File: src/rtl/id_ex_stage.sv
// ID/EX pipeline register with load-use hazard detection, branch squash and
// saturating stall/flush event counters.
module id_ex_stage #(
  parameter int WIDTH = 32,
  parameter int RADDR = 5,
  parameter int CNTW  = 16
) (
  input  logic             clk,
  input  logic             rst_n,
  input  logic             id_valid,
  input  logic [WIDTH-1:0] id_rd1,
  input  logic [WIDTH-1:0] id_rd2,
  input  logic [WIDTH-1:0] id_imm,
  input  logic [RADDR-1:0] id_rs,
  input  logic [RADDR-1:0] id_rt,
  input  logic [RADDR-1:0] id_rd,
  input  logic             id_uses_rt,
  input  logic             id_alu_src,
  input  logic             id_reg_dst,
  input  logic             id_reg_write,
  input  logic             id_mem_read,
  input  logic             id_mem_write,
  input  logic             id_mem_to_reg,
  input  logic [3:0]       id_alu_op,
  input  logic             flush,
  output logic             ex_valid,
  output logic [WIDTH-1:0] ex_rd1,
  output logic [WIDTH-1:0] ex_rd2,
  output logic [WIDTH-1:0] ex_imm,
  output logic [RADDR-1:0] ex_rs,
  output logic [RADDR-1:0] ex_rt,
  output logic [RADDR-1:0] ex_wreg,
  output logic             ex_alu_src,
  output logic             ex_reg_write,
  output logic             ex_mem_read,
  output logic             ex_mem_write,
  output logic             ex_mem_to_reg,
  output logic [3:0]       ex_alu_op,
  output logic             stall,
  output logic [CNTW-1:0]  stall_cnt,
  output logic [CNTW-1:0]  flush_cnt
);

  typedef struct packed {
    logic             valid;
    logic [WIDTH-1:0] rd1;
    logic [WIDTH-1:0] rd2;
    logic [WIDTH-1:0] imm;
    logic [RADDR-1:0] rs;
    logic [RADDR-1:0] rt;
    logic [RADDR-1:0] wreg;
    logic             alu_src;
    logic             reg_write;
    logic             mem_read;
    logic             mem_write;
    logic             mem_to_reg;
    logic [3:0]       alu_op;
  } ex_t;

  ex_t              ex_reg;
  ex_t              ex_next;
  logic [RADDR-1:0] wreg_next;
  logic             hz;
  logic [1:0]       cnt_evt;
  logic [CNTW-1:0]  cnt_reg [2];

  always_comb begin
    wreg_next = id_reg_dst ? id_rd : id_rt;
    hz = id_valid && ex_reg.valid && ex_reg.mem_read && (ex_reg.wreg != '0) &&
         ((ex_reg.wreg == id_rs) || (id_uses_rt && (ex_reg.wreg == id_rt)));
  end

  // A flush discards the dependent instruction, so it never needs to wait.
  assign stall = hz & ~flush;

  // Any bubble (flush, hazard, empty ID) is an all-zero NOP.
  always_comb begin
    ex_next = '0;
    if (!(flush || hz || !id_valid)) begin
      ex_next.valid      = 1'b1;
      ex_next.rd1        = id_rd1;
      ex_next.rd2        = id_rd2;
      ex_next.imm        = id_imm;
      ex_next.rs         = id_rs;
      ex_next.rt         = id_rt;
      ex_next.wreg       = wreg_next;
      ex_next.alu_src    = id_alu_src;
      ex_next.reg_write  = id_reg_write && (wreg_next != '0);
      ex_next.mem_read   = id_mem_read;
      ex_next.mem_write  = id_mem_write;
      ex_next.mem_to_reg = id_mem_to_reg;
      ex_next.alu_op     = id_alu_op;
    end
  end

  always_ff @(posedge clk) begin
    if (!rst_n) ex_reg <= '0;
    else        ex_reg <= ex_next;
  end

  // Index 0 counts stalls, index 1 counts squashed real instructions.
  assign cnt_evt = {flush & id_valid, stall};

  always_ff @(posedge clk) begin
    for (int i = 0; i < 2; i++) begin
      if (!rst_n)
        cnt_reg[i] <= '0;
      else if (cnt_evt[i] && (cnt_reg[i] != '1))
        cnt_reg[i] <= cnt_reg[i] + CNTW'(1);
    end
  end

  assign ex_valid      = ex_reg.valid;
  assign ex_rd1        = ex_reg.rd1;
  assign ex_rd2        = ex_reg.rd2;
  assign ex_imm        = ex_reg.imm;
  assign ex_rs         = ex_reg.rs;
  assign ex_rt         = ex_reg.rt;
  assign ex_wreg       = ex_reg.wreg;
  assign ex_alu_src    = ex_reg.alu_src;
  assign ex_reg_write  = ex_reg.reg_write;
  assign ex_mem_read   = ex_reg.mem_read;
  assign ex_mem_write  = ex_reg.mem_write;
  assign ex_mem_to_reg = ex_reg.mem_to_reg;
  assign ex_alu_op     = ex_reg.alu_op;
  assign stall_cnt     = cnt_reg[0];
  assign flush_cnt     = cnt_reg[1];

endmodule

File: config.mk
export PLATFORM = asap7
export DESIGN_NAME = id_ex_stage
export DESIGN_NICKNAME = d
export VERILOG_FILES = /design/src/rtl/id_ex_stage.sv
export SDC_FILE = /design/constraint.sdc
export NUM_CORES = 1
export LEC_CHECK = 0
export BUFFER_PORTS_ARGS = -buffer_cell BUFx2_ASAP7_75t_R
export CAP_MARGIN = 20
export CORE_MARGIN = 1.5
export CORE_UTILIZATION = 55
export CORNER = TC
export CTS_BUF_LIST = BUFx4_ASAP7_75t_R
export CTS_CLUSTER_SIZE = 20
export DETAILED_ROUTE_END_ITERATION = 12
export PLACE_DENSITY = 0.89
export SLEW_MARGIN = 25
export SYNTH_ARGS = -nofsm -noshare
export SYNTH_HDL_FRONTEND = slang
export SYNTH_SLANG_ARGS = --single-unit
File: constraint.sdc
# times in ps, capacitances in fF
create_clock -name clk -period 550 [get_ports clk]
set_input_delay 82.5 -clock clk [delete_from_list [all_inputs] [get_ports clk]]
set_output_delay 82.5 -clock clk [all_outputs]
set_load 0.5 [all_outputs]
==> results of run 1 <==
[worst reg2reg max path, stage delays in order, from the launching register on]
cell      delay [ps]
DFFHQNx1          70
XOR2x2            42
AND5x2            42
AOI21x1           16
OA211x2           36
BUFx10            33
BUFx24            52
AND2x4           104
[path summary, 6_finish.rpt]
| path | slack, ps | to | cells past startpoint | start |
|---|---|---|---|---|
| worst max-delay path | 116 | stall | 5 | ex_wreg[2] |
| worst min-delay path | 18 | ex_reg_write | 2 | id_reg_write |
| worst max register to register | 150 | ex_wreg[3] | 7 | ex_wreg[2] |
| worst min register to register | 55 | cnt_reg[0][7] | 1 | cnt_reg[0][7] |
[layout make-up]
type                    instances  share of cell area
well taps                      92              0.0239
multi-input cells             284               0.300
clock inverters                15              0.0149
inverters                     159              0.0622
clock buffers                  17              0.0154
repair buffers                281               0.187
flip-flops and latches        153               0.397
[stage by stage]
stage,cell area [um^2],cells,util
3_3_place_gp,108,968,0.688
2_1_floorplan,88.8,616,-
6_report,112,1001,0.713
5_1_grt,112,1001,0.713
3_5_place_dp,108,968,0.688
4_1_cts,112,1000,0.710
[metal layers]
layer  track usage  routed length [um]  vias up
M1               -                   -     2396
M2           0.189                 690     2974
M3           0.181                 896      468
M4          0.0642                 330      141
M5          0.0458                 149        0
M6               0                   0        0
M7               0                   0        -
[cells by family after synthesis]
family / Yosys count / synth area share
AO/OA/AOI/OAI: 58 / 0.0717
buffers and inverters: 179 / 0.119
AND/OR/NAND/NOR: 210 / 0.278
flip-flops: 153 / 0.502
XOR/XNOR: 16 / 0.0291
[cell usage in the layout (no fill, tap or decap), types with 2 or more instances in the layout]
cell type	count
INVx5	2
INVx8	2
OA21x2	4
OAI21x1	6
NAND2x1	9
DFFHQNx1	153
BUFx2	279
AO21x2	9
AND3x1	6
INVx6	3
OA211x2	15
AND4x1	7
NOR2x1	11
INVx4	3
OR2x2	4
INVx2	5
OAI22x1	3
AND2x2	50
XNOR2x2	7
AO21x1	13
AND2x4	90
INVx1	157
NOR3x1	5
OR3x1	9
AOI21x1	6
OR5x1	5
OR4x1	9
XOR2x2	8
AND5x1	2
BUFx4	17
[cell usage after synthesis (all sizes together)]
library cell / n / share of area
AND5: 3 / 0.0059
AOI211: 1 / 0.0020
OAI22: 3 / 0.0049
NOR2: 12 / 0.012
OA21: 4 / 0.0046
AOI21: 6 / 0.0079
OR3: 9 / 0.0089
OR5: 5 / 0.0066
AND3: 6 / 0.0059
XNOR2: 7 / 0.013
OAI21: 6 / 0.0079
DFFHQN: 153 / 0.50
XOR2: 9 / 0.016
BUF: 20 / 0.040
NOR3: 5 / 0.0090
AO221: 1 / 0.0016
OR4: 10 / 0.012
NAND2: 9 / 0.0089
OR2: 4 / 0.0039
INV: 159 / 0.079
AND2: 140 / 0.20
AND4: 7 / 0.0080
OA211: 15 / 0.020
AO21: 22 / 0.023
[report_power, final]
group          total [mW]  internal (mW)  switching [mW]
Combinational      0.0559         0.0335          0.0224
Clock               0.205         0.0709           0.134
Sequential          0.338          0.335         0.00279
==> results.ini, run 1 <==
[outcome]
status = completed

[sta]
timing.setup.tns_ps = 0
tightest_slew_ps = 173
period_share = 0.788
slew_violations = 0
final-setup-viol-count = 0
slew_headroom = 0.459
worst_clock_skew_ps = 6.44
fin_hold_ws_ps = 18.4
final.setup.worst_slack_ps = 116
fin_crit_ps = 434
hold_violations = 0
grt_setup_unrepaired = no
max_freq_ghz = 2.31

[final_layout]
drive_gt1_frac = 0.556
area_growth_syn_to_layout_pct = 26.5
multiInputGateArea_um2 = 33.7
seq_area_um2 = 44.6
num-fill-cells = 713
fin_nets = 1022
diodes = 0

[logic_synthesis]
syn_inst = 616
synth.avg_cell_area_um2 = 0.144
ys_warn_count = 1
synth-seq-cells = 153
yosysUniqueCellTypes = 34
synth_area_um2 = 88.8
synthesis.nets = 742
seq_area_frac_synth = 0.502

[routing]
first_pass_iters = 4
drc = 0
via_per_inst = 5.97
drt_iter0_markers = 150
drtAntennaViolNets = 0
wire_per_inst_um = 2.06
routed-via-count = 5979
drt_wl_total_um = 2070

[cts]
cts_tree = done
cts-resized-gates = 0
clkLatencyLatePin_ps = 76
cts_setup_buffers = 0
holdBufCountCts = 0
clk_pin_slew_worst_paths_ps = 27
clockBufferDepth = 2
clock-sinks = 153
root_buffer = BUFx4
htreeDepth = 4
cts_buffers = 17

[power_and_ir_drop]
power_density_nw_per_um2 = 5330
p_total_uw = 599
leakagePower_nw = 117
vdd_drop_max_mv = 1.77

[worst_hold_path]
min_path_type = input port to flip-flop

[floorplanning]
die-area_um2 = 247
die_width_um = 15.7
design.portCount = 280
design.core.area_um2 = 158
start_util = 0.564
die_h_um = 15.7
placementRows = 46

[job]
drv_cap = 0

[worst_setup_path]
slowest_stage = DFFHQNx1
arrival_ps = 351
worstPathMaxFanout = 17
end_kind = primary output
worstSetupPathType = flip-flop to primary output
cpPeakStageDelay_ps = 70
cp_num_buf_inv = 1
required_ps = 468
cp_top_family = simple AND/OR/NAND/NOR gates
worstPathCellList = XOR2x2 > AND5x2 > AO21x1 > AND2x2 > BUFx2
start_kind = flip-flop

[global_route]
overflow = 0
grt_pass1_wl_um = 2980
grt_max_degree = 122
gr-usage-all-layers = 0.0973
grt_pass1_vias = 5685

[place]
place_congestion = 0.564
place_worst_setup_slack_ps = 169
io_buffers = 279
dp_hpwl_um = 1660

Note: power is estimated with default switching activity, not from simulation.
==> inputs of run 2 (changes only) <==
--- a/config.mk
+++ b/config.mk
@@ -5,15 +5,16 @@
 export SDC_FILE = /design/constraint.sdc
 export NUM_CORES = 1
 export LEC_CHECK = 0
+export ABC_AREA = 1
 export BUFFER_PORTS_ARGS = -buffer_cell BUFx2_ASAP7_75t_R
 export CAP_MARGIN = 20
 export CORE_MARGIN = 1.5
-export CORE_UTILIZATION = 55
+export CORE_UTILIZATION = 46
 export CORNER = TC
 export CTS_BUF_LIST = BUFx4_ASAP7_75t_R
 export CTS_CLUSTER_SIZE = 20
 export DETAILED_ROUTE_END_ITERATION = 12
-export PLACE_DENSITY = 0.89
+export PLACE_DENSITY = 0.8
 export SLEW_MARGIN = 25
 export SYNTH_ARGS = -nofsm -noshare
 export SYNTH_HDL_FRONTEND = slang
==> constraint.sdc (replaced) <==
# times in ps, capacitances in fF
create_clock -name clk -period 380 [get_ports clk]
set_input_delay 57 -clock clk [delete_from_list [all_inputs] [get_ports clk]]
set_output_delay 57 -clock clk [all_outputs]
set_load 0.5 [all_outputs]
==> results.ini, run 2 <==
[outcome]
status = completed

[cts]
htreeDepth = 4  ; unchanged
cts-resized-gates = 0  ; unchanged
root_buffer = BUFx4
holdBufCountCts = 112  ; +112
cts_buffers = 17  ; unchanged
cts_tree = done
clkLatencyLatePin_ps = 77  ; about the same
clockBufferDepth = 2  ; unchanged
clock-sinks = 153  ; unchanged
cts_setup_buffers = 0  ; unchanged
clk_pin_slew_worst_paths_ps = 29  ; +2 ps

[power_and_ir_drop]
power_density_nw_per_um2 = 7560  ; +42%
leakagePower_nw = 115  ; -2.0%
p_total_uw = 910  ; +52%
vdd_drop_max_mv = 3.40  ; +92%

[final_layout]
area_growth_syn_to_layout_pct = 40.5
num-fill-cells = 835  ; +17%
diodes = 0  ; unchanged
mostFrequentLayoutCells = BUFx2 (394), INVx1 (168), DFFHQNx1 (153)
layout_commonest_cell = BUFx2
fin_nets = 1177  ; +15%
drive_gt1_frac = 0.565  ; +0.00983

[worst_setup_path]
end_kind = primary output
arrival_ps = 298  ; -53 ps
worstPathCellList = XNOR2x2 > NOR2x1 > NAND3x1 > AOI21x1 > NAND2x2 > INVx1 > BUFx2
reg2reg_slack_ps = 59  ; -91 ps
endpoint = stall
cpPeakStageDelay_ps = 70  ; about the same
critPathLaunch = ex_wreg[2]
cp_num_buf_inv = 2  ; +1
r2r_start = ex_wreg[4]
required_ps = 323  ; -145 ps
worstPathMaxFanout = 4  ; -13
slowest_stage = DFFHQNx1
cp_top_family = flip-flops
crit_cells = 7  ; +2
r2r_end = ex_rd1[5]
start_kind = flip-flop
worstSetupPathType = flip-flop to primary output
reg2regPathDepth = 7  ; unchanged

[job]
drv_cap = 0  ; unchanged

[sta]
grt_setup_unrepaired = no
max_freq_ghz = 2.82
slew_violations = 0  ; unchanged
final-setup-viol-count = 0  ; unchanged
timing.setup.tns_ps = 0  ; unchanged
tightest_slew_ps = 118  ; -55.0 ps
slew_headroom = 0.631  ; +0.172
fin_hold_ws_ps = 11.7  ; -6.68 ps
fin_crit_ps = 355
worst_clock_skew_ps = 6.40  ; -0.0371 ps
period_share = 0.934
hold_violations = 0  ; unchanged

[global_route]
overflow = 0  ; unchanged
grt_max_degree = 58  ; -52%
gr-usage-all-layers = 0.0894  ; -0.00786
grt_pass1_vias = 6538  ; +15%
grt_pass1_wl_um = 3160  ; +5.8%

[place]
dp_hpwl_um = 1540  ; -7.1%
place_congestion = 0.553  ; -2.0%
io_buffers = 279  ; unchanged

[routing]
drtAntennaViolNets = 0  ; unchanged
drt_wl_total_um = 2030  ; -1.7%
first_pass_iters = 2  ; -2
routed-via-count = 6266  ; +4.8%
drc = 0  ; unchanged
via_per_inst = 5.39  ; -9.8%
drt_iter0_markers = 156  ; +4.0%
wire_per_inst_um = 1.75  ; -15%

[logic_synthesis]
yosysTopAreaCellShare = 0.521  ; +0.0184
synthesis.nets = 777  ; +4.7%
yosysUniqueCellTypes = 26  ; -24%
synth.avg_cell_area_um2 = 0.132  ; -8.7%
synth-main-ff-cell = DFFHQNx1
seq_area_frac_synth = 0.521  ; +0.0184
synth_common_cells = INVx1 (168), DFFHQNx1 (153), AND2x2 (122)
yosysTopAreaCell = DFFHQNx1
synth_area_um2 = 85.7  ; -3.5%
ys_warn_count = 1  ; unchanged
syn_inst = 651  ; +5.7%
synth_most_common_cell = INVx1
synth-seq-cells = 153  ; unchanged
synth_area_leaders = DFFHQNx1 (52%), AND2x2 (12%), INVx1 (8.6%)
async_reset_ff_frac = 0  ; unchanged

[floorplanning]
design.core.area_um2 = 184  ; +17%
start_util = 0.466  ; -0.0971
die_h_um = 16.6  ; +6.0%
placementRows = 50  ; +8.7%
die-area_um2 = 277  ; +12%
die_width_um = 16.6  ; +6.0%
design.portCount = 280  ; unchanged

[worst_hold_path]
min_path_type = input port to flip-flop
hold_start = id_reg_write

run 2: cell count changes in the layout (fill, tap and decap cells not counted), moves of 9 or more:
cell,change
BUFx2,+115
AND2x4,-90
AND2x2,+72
NAND2x1,+28
NOR2x1,+25
OAI21x1,+22
OA211x2,-15
INVx1,+11
AO21x2,-9
NAND3x1,+9
OR4x1,-9
run 2: worst min-delay path by stage:
stage | cells past startpoint | endpoint
after global placement | 1 | cnt_reg[0][14]
after global routing | 3 | ex_imm[30]
after detailed placement | 1 | cnt_reg[0][14]
after CTS | 2 | ex_rt[0]
after floorplan | 1 | cnt_reg[0][14]
final | 3 | ex_reg_write
run 2: layer usage:
metal	wire length (um)	global-route usage	up-vias
M6	0	0	0
M7	0	0	-
M3	968	0.183	415
M4	274	0.0682	186
M2	620	0.145	3023
M5	167	0.0431	0
M1	-	-	2642
run 2: tightest hold or removal path, cell delays in order:
cell and delay, ps:
BUFx2 16, BUFx2 18, AND3x1 15
run 2: logic make-up (layout without fill, tap and decap cells):
group / Yosys count / in the layout / share of synthesized area
buffers and inverters: 195 / 607 / 0.113
AO/OA/AOI/OAI: 54 / 54 / 0.0708
XOR/XNOR: 24 / 24 / 0.0449
flip-flops: 153 / 153 / 0.521
AND/OR/NAND/NOR: 225 / 225 / 0.250
run 2: per-stage QoR:
| step | area, um^2 | utilization | setup WS [ps] | instances |
|---|---|---|---|---|
| floorplan | 85.7 | - | 99.2 | 651 |
| global placement | 108 | 0.587 | 67.7 | 1017 |
| detailed placement | 108 | 0.587 | 63.5 | 1017 |
| CTS | 120 | 0.654 | 17.9 | 1160 |
| global route | 120 | 0.655 | 6.15 | 1163 |
| finish | 120 | 0.655 | 25.2 | 1163 |
run 2: where the power goes:
group	internal, mW	total, mW	leakage, nW	switching (mW)
clock network	0.107	0.311	4.12	0.204
registers	0.488	0.495	33.8	0.00637
logic	0.0636	0.105	76.8	0.0415
run 2: layout make-up:
class / instances / area (um^2) / area share
timing repair buffer: 400 / 29.5 / 0.245
sequential: 153 / 44.6 / 0.371
multi-input combinational: 303 / 31.3 / 0.260
inverter: 176 / 7.81 / 0.0649
clock buffer: 17 / 1.74 / 0.0144
tap: 100 / 2.92 / 0.0242
clock inverter: 14 / 2.45 / 0.0204
